File: src/rtl/mem_port_arbiter_if.sv
// Bundle of requester-side handshake and memory-port signals for mem_port_arbiter.
// The slave modport is the arbiter's view; master is the environment's view.
interface mem_port_arbiter_if #(
  parameter int NUM_REQ    = 4,
  parameter int DATA_WIDTH = 8,
  parameter int ADDR_WIDTH = 8
);
  logic [NUM_REQ-1:0]            req_valid;
  logic [NUM_REQ-1:0]            req_we;
  logic [NUM_REQ*ADDR_WIDTH-1:0] req_addr;
  logic [NUM_REQ*DATA_WIDTH-1:0] req_wdata;
  logic [NUM_REQ-1:0]            req_ready;
  logic [NUM_REQ-1:0]            resp_valid;
  logic [DATA_WIDTH-1:0]         resp_data;
  logic                          mem_en;
  logic                          mem_we;
  logic [ADDR_WIDTH-1:0]         mem_addr;
  logic [DATA_WIDTH-1:0]         mem_wdata;
  logic [DATA_WIDTH-1:0]         mem_rdata;

  modport slave (
    input  req_valid, req_we, req_addr, req_wdata, mem_rdata,
    output req_ready, resp_valid, resp_data, mem_en, mem_we, mem_addr, mem_wdata
  );

  modport master (
    output req_valid, req_we, req_addr, req_wdata, mem_rdata,
    input  req_ready, resp_valid, resp_data, mem_en, mem_we, mem_addr, mem_wdata
  );
endinterface

File: src/rtl/mem_port_arbiter.sv
// Round-robin arbiter sharing one registered-read BRAM port among NUM_REQ
// single-beat requesters. Grant is combinational; read responses come back
// one cycle after accept, tagged with a one-hot valid.
module mem_port_arbiter #(
  parameter int NUM_REQ    = 4,
  parameter int DATA_WIDTH = 8,
  parameter int ADDR_WIDTH = 8
) (
  input logic               clk,
  input logic               rst,
  mem_port_arbiter_if.slave bus
);

  localparam int PTR_W = (NUM_REQ > 1) ? $clog2(NUM_REQ) : 1;

  logic [PTR_W-1:0]   rr_ptr;
  logic [NUM_REQ-1:0] grant_p0;
  logic               gnt_any_p0;
  int                 gnt_idx_p0;
  int                 scan_idx;
  logic [NUM_REQ-1:0] resp_vld_p1;

  // Pointer to the requester after idx, wrapping at NUM_REQ.
  function automatic logic [PTR_W-1:0] next_ptr(input int idx);
    if (idx >= NUM_REQ - 1) return '0;
    return PTR_W'(idx + 1);
  endfunction

  // Stage p0: scan from rr_ptr for the first valid requester and route it to memory.
  always_comb begin
    grant_p0      = '0;
    gnt_any_p0    = 1'b0;
    gnt_idx_p0    = 0;
    scan_idx      = 0;
    bus.mem_we    = 1'b0;
    bus.mem_addr  = '0;
    bus.mem_wdata = '0;
    if (!rst) begin
      for (int k = 0; k < NUM_REQ; k++) begin
        scan_idx = (int'(rr_ptr) + k) % NUM_REQ;
        if (!gnt_any_p0 && bus.req_valid[scan_idx]) begin
          gnt_any_p0         = 1'b1;
          gnt_idx_p0         = scan_idx;
          grant_p0[scan_idx] = 1'b1;
          bus.mem_we         = bus.req_we[scan_idx];
          bus.mem_addr       = bus.req_addr[scan_idx*ADDR_WIDTH +: ADDR_WIDTH];
          bus.mem_wdata      = bus.req_wdata[scan_idx*DATA_WIDTH +: DATA_WIDTH];
        end
      end
    end
  end

  assign bus.req_ready = grant_p0;
  assign bus.mem_en    = gnt_any_p0;

  // Stage p1: advance the round-robin pointer past the winner and tag read responses.
  always_ff @(posedge clk) begin
    if (rst) begin
      rr_ptr      <= '0;
      resp_vld_p1 <= '0;
    end else begin
      if (gnt_any_p0) rr_ptr <= next_ptr(gnt_idx_p0);
      resp_vld_p1 <= bus.mem_we ? '0 : grant_p0;
    end
  end

  // A response whose cycle coincides with reset is dropped rather than delivered.
  assign bus.resp_valid = rst ? '0 : resp_vld_p1;
  assign bus.resp_data  = bus.mem_rdata;

endmodule

File: src/flat_wrapper.sv
// flat-port wrapper written by rule: the top's interface ports become plain ports
module mem_port_arbiter_flat 
#(
  parameter int NUM_REQ    = 4,
  parameter int DATA_WIDTH = 8,
  parameter int ADDR_WIDTH = 8
)
  (clk, rst, bus_req_valid, bus_req_we, bus_req_addr, bus_req_wdata, bus_mem_rdata, bus_req_ready, bus_resp_valid, bus_resp_data, bus_mem_en, bus_mem_we, bus_mem_addr, bus_mem_wdata);
  mem_port_arbiter_if #(.NUM_REQ(NUM_REQ), .DATA_WIDTH(DATA_WIDTH), .ADDR_WIDTH(ADDR_WIDTH)) bus_i ();
  input logic clk;
  input logic rst;
  input wire logic [$bits(bus_i.req_valid)-1:0] bus_req_valid;
  input wire logic [$bits(bus_i.req_we)-1:0] bus_req_we;
  input wire logic [$bits(bus_i.req_addr)-1:0] bus_req_addr;
  input wire logic [$bits(bus_i.req_wdata)-1:0] bus_req_wdata;
  input wire logic [$bits(bus_i.mem_rdata)-1:0] bus_mem_rdata;
  output wire logic [$bits(bus_i.req_ready)-1:0] bus_req_ready;
  output wire logic [$bits(bus_i.resp_valid)-1:0] bus_resp_valid;
  output wire logic [$bits(bus_i.resp_data)-1:0] bus_resp_data;
  output wire logic [$bits(bus_i.mem_en)-1:0] bus_mem_en;
  output wire logic [$bits(bus_i.mem_we)-1:0] bus_mem_we;
  output wire logic [$bits(bus_i.mem_addr)-1:0] bus_mem_addr;
  output wire logic [$bits(bus_i.mem_wdata)-1:0] bus_mem_wdata;
  assign bus_i.req_valid = bus_req_valid;
  assign bus_i.req_we = bus_req_we;
  assign bus_i.req_addr = bus_req_addr;
  assign bus_i.req_wdata = bus_req_wdata;
  assign bus_i.mem_rdata = bus_mem_rdata;
  assign bus_req_ready = bus_i.req_ready;
  assign bus_resp_valid = bus_i.resp_valid;
  assign bus_resp_data = bus_i.resp_data;
  assign bus_mem_en = bus_i.mem_en;
  assign bus_mem_we = bus_i.mem_we;
  assign bus_mem_addr = bus_i.mem_addr;
  assign bus_mem_wdata = bus_i.mem_wdata;
  mem_port_arbiter #(.NUM_REQ(NUM_REQ), .DATA_WIDTH(DATA_WIDTH), .ADDR_WIDTH(ADDR_WIDTH)) u_core (.clk(clk), .rst(rst), .bus(bus_i));
endmodule
File: config.mk
export PLATFORM = ihp-sg13g2
export DESIGN_NAME = mem_port_arbiter_flat
export DESIGN_NICKNAME = d
export VERILOG_FILES = /design/src/rtl/mem_port_arbiter_if.sv /design/src/rtl/mem_port_arbiter.sv /design/src/flat_wrapper.sv
export SDC_FILE = /design/constraint.sdc
export NUM_CORES = 1
export LEC_CHECK = 0
export BUFFER_PORTS_ARGS = -buffer_cell sg13g2_buf_2
export CAP_MARGIN = 20
export CORE_MARGIN = 20
export CORE_UTILIZATION = 45
export DETAILED_ROUTE_END_ITERATION = 6
export GPL_ROUTABILITY_DRIVEN = 0
export PLACE_DENSITY = 0.8
export REMOVE_ABC_BUFFERS = 1
export SLEW_MARGIN = 20
export SYNTH_ARGS = -nofsm -noshare
export SYNTH_HDL_FRONTEND = slang
export SYNTH_SLANG_ARGS = --single-unit
File: constraint.sdc
create_clock -name clk -period 1.3 [get_ports clk]
set_clock_uncertainty 0.05 [all_clocks]
set_input_delay 0 -clock clk [delete_from_list [all_inputs] [get_ports clk]]
set_output_delay 0 -clock clk [all_outputs]
set_load 0.02 [all_outputs]
==> reports/results.md, run 1 <==
| Quantity | This run | Unit |
| --- | --- | --- |
| Post-detailed-route DRC marker count | 0 | - |
| Detailed-routing wirelength on Metal2 | 5422 | um |
| Detailed Place HPWL | 8076 | um |
| Relative area change from synthesis to final layout | 38.20 | % |
| Worst setup path category | reg -> out | - |
| Reported leakage power | 174.9 | nW |
| Bufs on Longest Clock Path | 2 | - |
| Routed length on Metal4 | 576 | um |
| DR pass1 iterations | 4 | - |
| Predominant post-synthesis flop cell | sg13g2_dfrbpq_1 | - |
| Iter 0 DRT Violations | 157 | - |
| Highest routed layer | Metal4 | - |
| Initial core utilization | 48.67 | % |
| Most frequent cells in the layout | 109 x sg13g2_buf_2, 47 x sg13g2_mux2_1, 37 x sg13g2_a22oi_1, 30 x sg13g2_buf_1, 24 x sg13g2_o21ai_1 | - |
| Power share of the clock group | 11.0 | % |
| Number of rows in the core area | 21 | - |
| RSZ-0062 raised after global routing | yes | - |
| Die extent in x | 125.4 | um |
| Final wirelength | 10,470 | um |
| Crit share post-route | 108.2 | % |
| Number of nets still failing antenna checks after routing | 0 | - |
| R2R cell count | 8 | - |
| Number of CTS-inserted buffers | 3 | - |
| Cell Area, Synth | 3282 | um2 |
| Worst Slack Setup Final | -0.1071 | ns |
| Most common cell after layout, fill and taps aside | sg13g2_buf_2 | - |
| Largest cells by area after synthesis | sg13g2_mux2_1 26%, sg13g2_a22oi_1 12%, sg13g2_mux2_2 10%, sg13g2_dfrbpq_1 9.0%, sg13g2_o21ai_1 6.6% | - |
| Final net count | 458 | - |
| Failing checks | setup timing | - |
| First-pass GRT wire length | 15,630 | um |
| Max-fanout violation count | 0 | - |
| Start point of the critical path | u_core.rr_ptr[0] | - |
| Endpoint of the most critical setup path | bus_mem_addr[0] | - |
| Worst endpoint required time | 1.25 | ns |
| Count of placed standard cells including taps | 347 | - |
| Via count of the first global-routing pass | 2,303 | - |
| Worst hold-check path type | in -> reg | - |
| Cell Pwr Density | 276.3 | nW/um2 |
| Post-route cell area | 4536 | um2 |
| Metal3 WL | 4469 | um |
| Worst-case headroom to the max-slew limit | 91.31 | % |
| Worst-path clk slew | 0.04 | ns |
| Crit path launch type | flop | - |
| Max frequency | 0.7107 | GHz |
| Capturing point of the worst reg2reg path | u_core.resp_vld_p1[0] | - |
| Number of primary I/O pins | 116 | - |
| Flop pwr share | 22.3 | % |
| Post-placement cell area | 4066 | um2 |
| Multi-input logic area | 2471 | um2 |
| TritonCTS sink count | 6 | - |
| Number of fillers in the final layout | 357 | - |
| Area taken by flip-flops and latches | 297.6 | um2 |
| Fin cells | 374 | - |
| Worst Setup End Kind | output port | - |
| Final number of setup-violating endpoints | 22 | - |
| Cell count after synthesis | 237 | - |
| Overall die area | 15,730 | um2 |
| Outcome | finished with violations | - |
| Worst slew pin tran | 0.2178 | ns |
| Library cell used as clock root buffer | sg13g2_buf_4 | - |
| Global route total overflow | 0 | - |
| Skew-Pair Late Insertion Delay | 0.17 | ns |
| Max-Cap Viols | 0 | - |
| Maximum resistive drop on vdd | 0.002006 | V |
| Clock tree from TritonCTS | built | - |
| Worst hold margin | 0.02478 | ns |
| Reg2reg setup slack | -0.10 | ns |
| Origin of the critical flop-to-flop path | u_core.rr_ptr[0] | - |
| Count of vias placed by the detailed router | 2,269 | - |
| Global routing usage summed across all routing layers | 8.773 | % |
| Tapcell count | 0 | - |
| Flop and latch count out of synthesis | 6 | - |
| Largest net degree at the start of global routing | 9 | - |
| Average instance area after synthesis | 13.85 | um2 |
| Net load switching power | 0.4491 | mW |
| Initial antenna violation count | 0 | - |
| Final routed wire length divided by cell count | 27.99 | um |
| Number of synthesis warnings | 1 | - |
| Die Height | 125.4 | um |
| Fin. Hold Viols | 0 | - |
| Internal power component | 0.8039 | mW |
| Clock H-tree levels | 1 | - |
| Critical-path maximum fanout | 7 | - |
| Switching portion of total power | 35.84 | % |
| Count of antenna diodes in the layout | 0 | - |
| Worst setup slack after placement | -0.02361 | ns |
| Final Max Tran Viols | 0 | - |
| Post-synth cell types | 28 | - |
| Fraction of layout instances using a drive strength above 1 | 41.71 | % |
| Floorplan core area | 6744 | um2 |
| Dominant cell type by area after synthesis | sg13g2_mux2_1 | - |
| Count of input and output buffers | 99 | - |
| Average vias per placed instance | 6.067 | - |
| Portion of total power attributed to combinational logic | 66.7 | % |
| Fin crit period | 1.407 | ns |
| CP arrival | 1.36 | ns |
| Fraction of the yosys area taken by sequential cells | 8.959 | % |
| Share of the synthesized area in the top cell type | 25.99 | % |
[synthesized netlist by cell type (all sizes together), types with 2 or more instances]
| library cell | count |
|---|---|
| a21o | 2 |
| a21oi | 7 |
| a221oi | 4 |
| a22oi | 37 |
| and2 | 7 |
| buf | 32 |
| dfrbpq | 6 |
| inv | 8 |
| mux2 | 64 |
| nand2 | 10 |
| nand2b | 2 |
| nor2 | 8 |
| nor2b | 8 |
| nor3 | 9 |
| nor4 | 5 |
| o21ai | 24 |
[stage by stage]
step	setup TNS, ns	utilization, %	power (mW)
floorplan	-27.97	-	0.7619
global placement	0	60.29	0.9899
detailed placement	-0.03309	60.29	1.009
CTS	-0.6401	64.68	1.204
global route	-2.883	67.26	1.324
finish	-1.481	67.26	1.253
[metal layers]
layer	track usage (%)	vias up
Metal1	-	1155
Metal4	0.2090	0
Metal3	13.08	100
Metal5	0	-
Metal2	23.08	1014
[cell families after synthesis]
logic type / Yosys count / synth area share [%]
flops: 6 / 8.959
compound gates: 74 / 23.35
other cells: 1 / 0.2212
buf+inv: 40 / 16.87
simple gates: 52 / 14.27
mux: 64 / 36.33
[worst max-delay path: stages (launching register included)]
cell and delay (ns):
sg13g2_dfrbpq_2 0.23, sg13g2_buf_1 0.11, sg13g2_buf_8 0.09, sg13g2_nand2b_1 0.08, sg13g2_a21o_1 0.15, sg13g2_nand2_2 0.09, sg13g2_buf_1 0.09, sg13g2_a22oi_1 0.09
sg13g2_o21ai_1 0.13, sg13g2_buf_2 0.13
[how the worst min path moves through the flow]
stage / start / end / slack (ns) / cells past startpoint
2_1_floorplan: bus_mem_rdata[0] / bus_resp_data[0] / -0.05 / 0
3_3_place_gp: bus_mem_rdata[0] / bus_resp_data[0] / -0.05 / 0
3_5_place_dp: bus_mem_rdata[0] / bus_resp_data[0] / -0.05 / 0
4_1_cts: bus_req_valid[1] / u_core.resp_vld_p1[1] / 0.02 / 3
5_1_grt: bus_req_valid[1] / u_core.resp_vld_p1[1] / 0.03 / 3
6_report: bus_req_valid[1] / u_core.resp_vld_p1[1] / 0.02 / 3
[layout make-up]
class / instances / area share [%]
sequential: 6 / 6.560
tie: 6 / 0.9600
timing repair buffer: 161 / 35.96
multi-input combinational: 190 / 54.48
inverter: 8 / 1.080
clock buffer: 3 / 0.9600
[power groups by stage]
stage	logic, mW	registers [mW]	clock network, mW
2_1_floorplan	0.443	0.319	0
3_3_place_gp	0.713	0.277	0
3_5_place_dp	0.731	0.278	0
4_1_cts	0.791	0.278	0.135
5_1_grt	0.894	0.279	0.151
6_report	0.836	0.279	0.138
[timing repair]
item / 4_1_cts / 5_1_grt
hold buffers: 8 / 0
resized for setup: 16 / 18
pin swaps: 9 / 5
endpoints found under the setup margin: 22 / 22
hold endpoints to repair: 8 / 0
setup buffers: 7 / 9
[registers in the layout (all words and copies together) (netlist names)]
name and count:
u_core.rr_ptr 2, u_core.resp_vld_p1 4
No activity file was read; power rests on OpenSTA's default activity.
==> run 2, diff against run 1 <==
--- a/config.mk
+++ b/config.mk
@@ -8,10 +8,10 @@
 export BUFFER_PORTS_ARGS = -buffer_cell sg13g2_buf_2
 export CAP_MARGIN = 20
 export CORE_MARGIN = 20
-export CORE_UTILIZATION = 45
+export CORE_UTILIZATION = 44
 export DETAILED_ROUTE_END_ITERATION = 6
 export GPL_ROUTABILITY_DRIVEN = 0
-export PLACE_DENSITY = 0.8
+export PLACE_DENSITY = 0.81
 export REMOVE_ABC_BUFFERS = 1
 export SLEW_MARGIN = 20
 export SYNTH_ARGS = -nofsm -noshare
==> constraint.sdc (replaced) <==
create_clock -name clk -period 1.15 [get_ports clk]
set_clock_uncertainty 0.05 [all_clocks]
set_input_delay 0 -clock clk [delete_from_list [all_inputs] [get_ports clk]]
set_output_delay 0 -clock clk [all_outputs]
set_load 0.02 [all_outputs]
==> run 2 against run 1 <==
  * The flow still finishes with violations (setup timing)
  * Power increased by 15%
  * Hold slack improved by 0.057 ns
  * Sequential power increased by 13%
  * Setup slack worse by 0.093 ns
  * Critical endpoint is now u_core.resp_vld_p1[0]
  * Highest routed layer unchanged
==> reports/results.md, run 2 (synthesis results as in run 1) <==
| Quantity | This run | Unit |
| --- | --- | --- |
| Via count of the first global-routing pass | 2,378 | - |
| Worst endpoint required time | 1.12 | ns |
| Failing checks | setup timing | - |
| Final net count | 473 | - |
| Max frequency | 0.7409 | GHz |
| Final total power | 1.442 | mW |
| Max FFs per register | 4 | - |
| Worst-case headroom to the max-slew limit | 92.40 | % |
| Worst hold-check path type | in -> reg | - |
| Most common cell after layout, fill and taps aside | sg13g2_buf_2 | - |
| Post-placement cell area | 4128 | um2 |
| Post-route core utilization | 65.59 | % |
| TritonCTS sink count | 6 | - |
| Overall die area | 15,970 | um2 |
| Fin cells | 389 | - |
| Bufs on Longest Clock Path | 2 | - |
| Worst setup path category | reg -> reg | - |
| Fin crit period | 1.350 | ns |
| Count of placed standard cells including taps | 357 | - |
| Critical-path maximum fanout | 8 | - |
| Global route total overflow | 0 | - |
| Crit share post-route | 117.4 | % |
| First-pass GRT wire length | 15,750 | um |
| Maximum resistive drop on vdd | 0.002952 | V |
| Clock H-tree levels | 1 | - |
| Cell Pwr Density | 307.8 | nW/um2 |
| Post-detailed-route DRC marker count | 0 | - |
| Detailed-routing wirelength on Metal2 | 5605 | um |
| Number of primary I/O pins | 116 | - |
| Worst slew pin tran | 0.1906 | ns |
| Routed length on Metal4 | 421 | um |
| Worst hold margin | 0.08142 | ns |
| Skew-Pair Late Insertion Delay | 0.17 | ns |
| Outcome | finished with violations | - |
| Largest net degree at the start of global routing | 9 | - |
| Leading registers by flop count | u_core.resp_vld_p1 x4, u_core.rr_ptr x2 | - |
| Die Height | 126.4 | um |
| Reported leakage power | 192.3 | nW |
| Max-Cap Viols | 0 | - |
| RSZ-0062 raised after global routing | yes | - |
| Detailed Place HPWL | 7853 | um |
| Number of CTS-inserted buffers | 3 | - |
| Count of input and output buffers | 99 | - |
| Tapcell count | 0 | - |
| Fraction of layout instances using a drive strength above 1 | 43.19 | % |
| Floorplan core area | 7145 | um2 |
| Library cell used as clock root buffer | sg13g2_buf_4 | - |
| Crit path launch type | flop | - |
| Final Max Tran Viols | 0 | - |
| Global routing usage summed across all routing layers | 8.747 | % |
| Register bank with the most flops | u_core.resp_vld_p1 | - |
| Number of nets still failing antenna checks after routing | 0 | - |
| Clock tree from TritonCTS | built | - |
| Final routed wire length divided by cell count | 27.05 | um |
| Relative area change from synthesis to final layout | 42.79 | % |
| Number of rows in the core area | 22 | - |
| Iter 0 DRT Violations | 137 | - |
| Final number of setup-violating endpoints | 22 | - |
| Count of vias placed by the detailed router | 2,324 | - |
| Max-fanout violation count | 0 | - |
| Initial core utilization | 45.94 | % |
| Final wirelength | 10,520 | um |
| CP arrival | 1.32 | ns |
| Fin. Hold Viols | 0 | - |
| Worst Setup End Kind | flop | - |
| Initial antenna violation count | 0 | - |
| Average vias per placed instance | 5.974 | - |
| Post-route cell area | 4687 | um2 |
| Metal3 WL | 4497 | um |
| Most frequent cells in the layout | 112 x sg13g2_buf_2, 47 x sg13g2_mux2_1, 42 x sg13g2_buf_1, 37 x sg13g2_a22oi_1, 24 x sg13g2_o21ai_1 | - |
| Worst-path clk slew | 0.04 | ns |
| Worst Slack Setup Final | -0.1997 | ns |
| Count of antenna diodes in the layout | 0 | - |
| Die extent in x | 126.4 | um |
| DR pass1 iterations | 4 | - |
## run 2: cell types whose count changed in the layout (fill, tap and decap cells not counted), sizes merged
cell,before,now
buf,156,171
## run 2: power breakdown
group          internal (mW)  switching, mW
Clock                 0.0952         0.0615
Sequential             0.305         0.0110
Combinational          0.522          0.448
## run 2: final timing paths
kind	from	endpoint	slack [ns]	cells after the start
max	u_core.rr_ptr[1]	u_core.resp_vld_p1[0]	-0.20	8
min reg2reg	u_core.rr_ptr[1]	u_core.rr_ptr[1]	0.48	3
min	bus_req_valid[2]	u_core.resp_vld_p1[2]	0.08	3
max reg2reg	u_core.rr_ptr[1]	u_core.resp_vld_p1[0]	-0.20	8
## run 2: timing repair
| action | CTS | global route |
|---|---|---|
| hold buffers | 8 | 0 |
| resized for setup | 35 | 9 |
| endpoints found under the setup margin | 22 | 24 |
| pin swaps | 8 | 10 |
| endpoints found under the hold margin | 8 | 0 |
| setup buffers | 14 | 8 |
## run 2: final cells by class
class / count / area, um2
fillers: 380 / 2459
clock buffers: 3 / 43.55
tie cells: 6 / 43.55
repair buffers: 176 / 1727
multi-input cells: 190 / 2524
flip-flops and latches: 6 / 297.6
inverters: 8 / 50.80
## run 2: metal layers
metal / GRT usage [%] / vias up / part of all wire [%]
Metal1: - / 1186 / -
Metal4: 0.08971 / 0 / 4.0
Metal5: 0 / - / 0
Metal3: 13.27 / 84 / 43
Metal2: 22.88 / 1054 / 53
## run 2: critical path: stages (launching register included)
cell and delay [ns]:
sg13g2_dfrbpq_2 0.22, sg13g2_and2_1 0.09, sg13g2_o21ai_1 0.14, sg13g2_buf_1 0.11, sg13g2_a221oi_1 0.07, sg13g2_or4_1 0.24
sg13g2_buf_1 0.09, sg13g2_buf_2 0.09, sg13g2_nor4_2 0.10
## run 2: through the flow
stage                     setup WS [ns]  TNS (ns)
after floorplan                  -1.382    -32.02
after global placement         -0.05514   -0.2360
after detailed placement        -0.1903    -1.281
after CTS                       -0.1446    -2.541
after global routing            -0.2765    -5.382
final                           -0.1997    -3.557
==> run 3, diff against run 2 <==
--- a/config.mk
+++ b/config.mk
@@ -8,12 +8,13 @@
 export BUFFER_PORTS_ARGS = -buffer_cell sg13g2_buf_2
 export CAP_MARGIN = 20
 export CORE_MARGIN = 20
-export CORE_UTILIZATION = 44
+export CORE_UTILIZATION = 53
 export DETAILED_ROUTE_END_ITERATION = 6
 export GPL_ROUTABILITY_DRIVEN = 0
-export PLACE_DENSITY = 0.81
+export PLACE_DENSITY = 0.92
 export REMOVE_ABC_BUFFERS = 1
 export SLEW_MARGIN = 20
 export SYNTH_ARGS = -nofsm -noshare
 export SYNTH_HDL_FRONTEND = slang
 export SYNTH_SLANG_ARGS = --single-unit
+export TNS_END_PERCENT = 10
==> constraint.sdc (replaced) <==
create_clock -name clk -period 1.7 [get_ports clk]
set_clock_uncertainty 0.05 [all_clocks]
set_input_delay 0 -clock clk [delete_from_list [all_inputs] [get_ports clk]]
set_output_delay 0 -clock clk [all_outputs]
set_load 0.02 [all_outputs]
==> run 3 against run 2 <==
  * The run now ends clean
  * Count of clock-buffer cells in the layout is the same
  * Largest power group unchanged
  * Hold slack lost 0.058 ns
  * First-iteration DRC count shrank 18%
  * Highest routed layer unchanged
  * Power shrank 40%
  * Core utilization grew 4.2 points
==> reports/results.md, run 3 (synthesis results as in run 1) <==
| Quantity | This run | Unit |
| --- | --- | --- |
| DR pass1 iterations | 4 | - |
| Most frequent cells in the layout | 101 x sg13g2_buf_2, 47 x sg13g2_mux2_1, 37 x sg13g2_a22oi_1, 31 x sg13g2_buf_1, 24 x sg13g2_o21ai_1 | - |
| Relative area change from synthesis to final layout | 25.70 | % |
| First-pass GRT wire length | 15,060 | um |
| Logic depth of the worst path, buffers included | 7 | - |
| Crit share post-route | 93.23 | % |
| Tapcell count | 0 | - |
| Detailed Place HPWL | 7863 | um |
| Count of placed standard cells including taps | 342 | - |
| Leading registers by flop count | u_core.resp_vld_p1 x4, u_core.rr_ptr x2 | - |
| Fraction of layout instances using a drive strength above 1 | 35.13 | % |
| Worst Slack Setup Final | 0.1151 | ns |
| Worst setup slack after placement | 0.2501 | ns |
| Number of CTS-inserted buffers | 3 | - |
| Capture endpoint of the worst hold path | u_core.resp_vld_p1[2] | - |
| CP arrival | 1.53 | ns |
| Number of nets still failing antenna checks after routing | 0 | - |
| Clock H-tree levels | 1 | - |
| Number of rows in the core area | 20 | - |
| Global routing usage summed across all routing layers | 9.510 | % |
| Final routed wire length divided by cell count | 28.14 | um |
| Reg2reg setup slack | 0.31 | ns |
| Initial antenna violation count | 0 | - |
| RSZ-0062 raised after global routing | no | - |
| Library cell used as clock root buffer | sg13g2_buf_4 | - |
| Top delay family on crit path | buffers and inverters | - |
| Iter 0 DRT Violations | 112 | - |
| Worst endpoint required time | 1.65 | ns |
| Max-fanout violation count | 0 | - |
| Slowest cell on the critical path | sg13g2_buf_1 | - |
| Critical-path maximum fanout | 8 | - |
| Global route total overflow | 0 | - |
| Die extent in x | 118.7 | um |
| Bufs on Longest Clock Path | 2 | - |
| Number of buffers and inverters on the critical path | 4 | - |
| Maximum resistive drop on vdd | 0.002436 | V |
| Final Max Tran Viols | 0 | - |
| Cell chain of the critical path | buf_1, buf_1, buf_1, mux2_2, a22oi_1, o21ai_1, buf_2 | - |
| Final wirelength | 9935 | um |
| Initial core utilization | 55.49 | % |
| Dominant cell type by count on the critical path | sg13g2_buf_1 | - |
| Most common cell after layout, fill and taps aside | sg13g2_buf_2 | - |
| Post-detailed-route DRC marker count | 0 | - |
| Max-Cap Viols | 0 | - |
| TritonCTS sink count | 6 | - |
| Fin crit period | 1.585 | ns |
| Worst setup path category | reg -> out | - |
| Register bank with the most flops | u_core.resp_vld_p1 | - |
| Die Height | 118.7 | um |
| Worst-path clk slew | 0.03 | ns |
| Number of primary I/O pins | 116 | - |
| Count of input and output buffers | 99 | - |
| Count of vias placed by the detailed router | 2,184 | - |
| Startpoint of the lowest-slack hold path | bus_req_valid[2] | - |
| Final net count | 437 | - |
| Via count of the first global-routing pass | 2,246 | - |
| Critical path's largest stage delay | 0.24 | ns |
| Clock tree from TritonCTS | built | - |
| Overall die area | 14,090 | um2 |
| R2R cell count | 6 | - |
| Fin. Hold Viols | 0 | - |
| Worst hold-check path type | in -> reg | - |
| Max FFs per register | 4 | - |
| Fin cells | 353 | - |
| Final number of setup-violating endpoints | 0 | - |
| Largest net degree at the start of global routing | 9 | - |
| Capturing point of the worst reg2reg path | u_core.resp_vld_p1[3] | - |
| Average vias per placed instance | 6.187 | - |
| Worst-case headroom to the max-slew limit | 91.27 | % |
| Skew-Pair Late Insertion Delay | 0.16 | ns |
| Origin of the critical flop-to-flop path | u_core.rr_ptr[0] | - |
| Count of antenna diodes in the layout | 0 | - |
| Floorplan core area | 5915 | um2 |
| Hold depth | 3 | - |
| Max frequency | 0.6310 | GHz |
| Outcome | finished, final reports clean | - |
| Worst slew pin tran | 0.2189 | ns |
| Worst Setup End Kind | output port | - |
| Cell Pwr Density | 210.7 | nW/um2 |
| Crit path launch type | flop | - |
| Reported leakage power | 139.5 | nW |
## run 3: cell count changes in the layout (fill, tap and decap cells not counted), moves of 4 or more
cell | previous run | this run
sg13g2_nor2_2 | 4 | 0
sg13g2_buf_4 | 9 | 3
sg13g2_buf_8 | 8 | 0
sg13g2_buf_2 | 112 | 101
sg13g2_buf_1 | 42 | 31
sg13g2_nor2_1 | 4 | 8
## run 3: worst reg2reg max path, delay by kind of cell (launching register included)
kind            cells  stage delay [ns]
simple gates        2             0.48
buf+inv             2             0.30
flops               1             0.22
compound gates      2             0.18
## run 3: layer usage
metal / wire, um / vias to the layer above / GRT usage (%)
Metal4: 400 / 0 / 0.4429
Metal1: - / 1108 / -
Metal3: 4219 / 76 / 13.79
Metal2: 5315 / 1000 / 25.38
Metal5: 0 / - / 0
## run 3: power by group
part           switching [mW]  internal [mW]
clock network          0.0369         0.0643
registers             0.00529          0.205
logic                   0.277          0.280
total                   0.319          0.550
## run 3: repair_timing
action	4_1_cts	5_1_grt
endpoints found under the hold margin	8	0
hold buffers	8	0
endpoints found under the setup margin	0	7
resized for setup	0	2
setup buffers	0	0
## run 3: final cells by class
class	count	area [um2]
sequential	6	293.9
fill	315	1789
inverter	8	45.36
timing repair buffer	140	1272
clock buffer	3	43.55
multi-input combinational	190	2428
tie	6	43.55
## run 3: worst max path at each step
stage                             to             start  slack (ns)
floorplan            bus_mem_addr[0]  u_core.rr_ptr[0]       -0.83
global placement     bus_mem_addr[4]  u_core.rr_ptr[0]        0.33
detailed placement   bus_mem_addr[4]  u_core.rr_ptr[0]        0.25
CTS                  bus_mem_addr[4]  u_core.rr_ptr[0]        0.06
global route         bus_mem_addr[5]  u_core.rr_ptr[0]       0.003
finish              bus_mem_wdata[5]  u_core.rr_ptr[0]        0.12
## run 3: stage by stage
stage | hold WS (ns) | area (um2) | util, % | TNS (ns) | total power, mW
floorplan | -0.05000 | 2811 | - | -17.17 | 0.5826
global placement | -0.04971 | 3948 | 66.75 | 0 | 0.7274
detailed placement | -0.04971 | 3948 | 66.75 | 0 | 0.7438
CTS | 0.01627 | 4122 | 69.69 | 0 | 0.8662
global route | 0.04836 | 4126 | 69.75 | 0 | 0.9218
finish | 0.02369 | 4126 | 69.75 | 0 | 0.8692
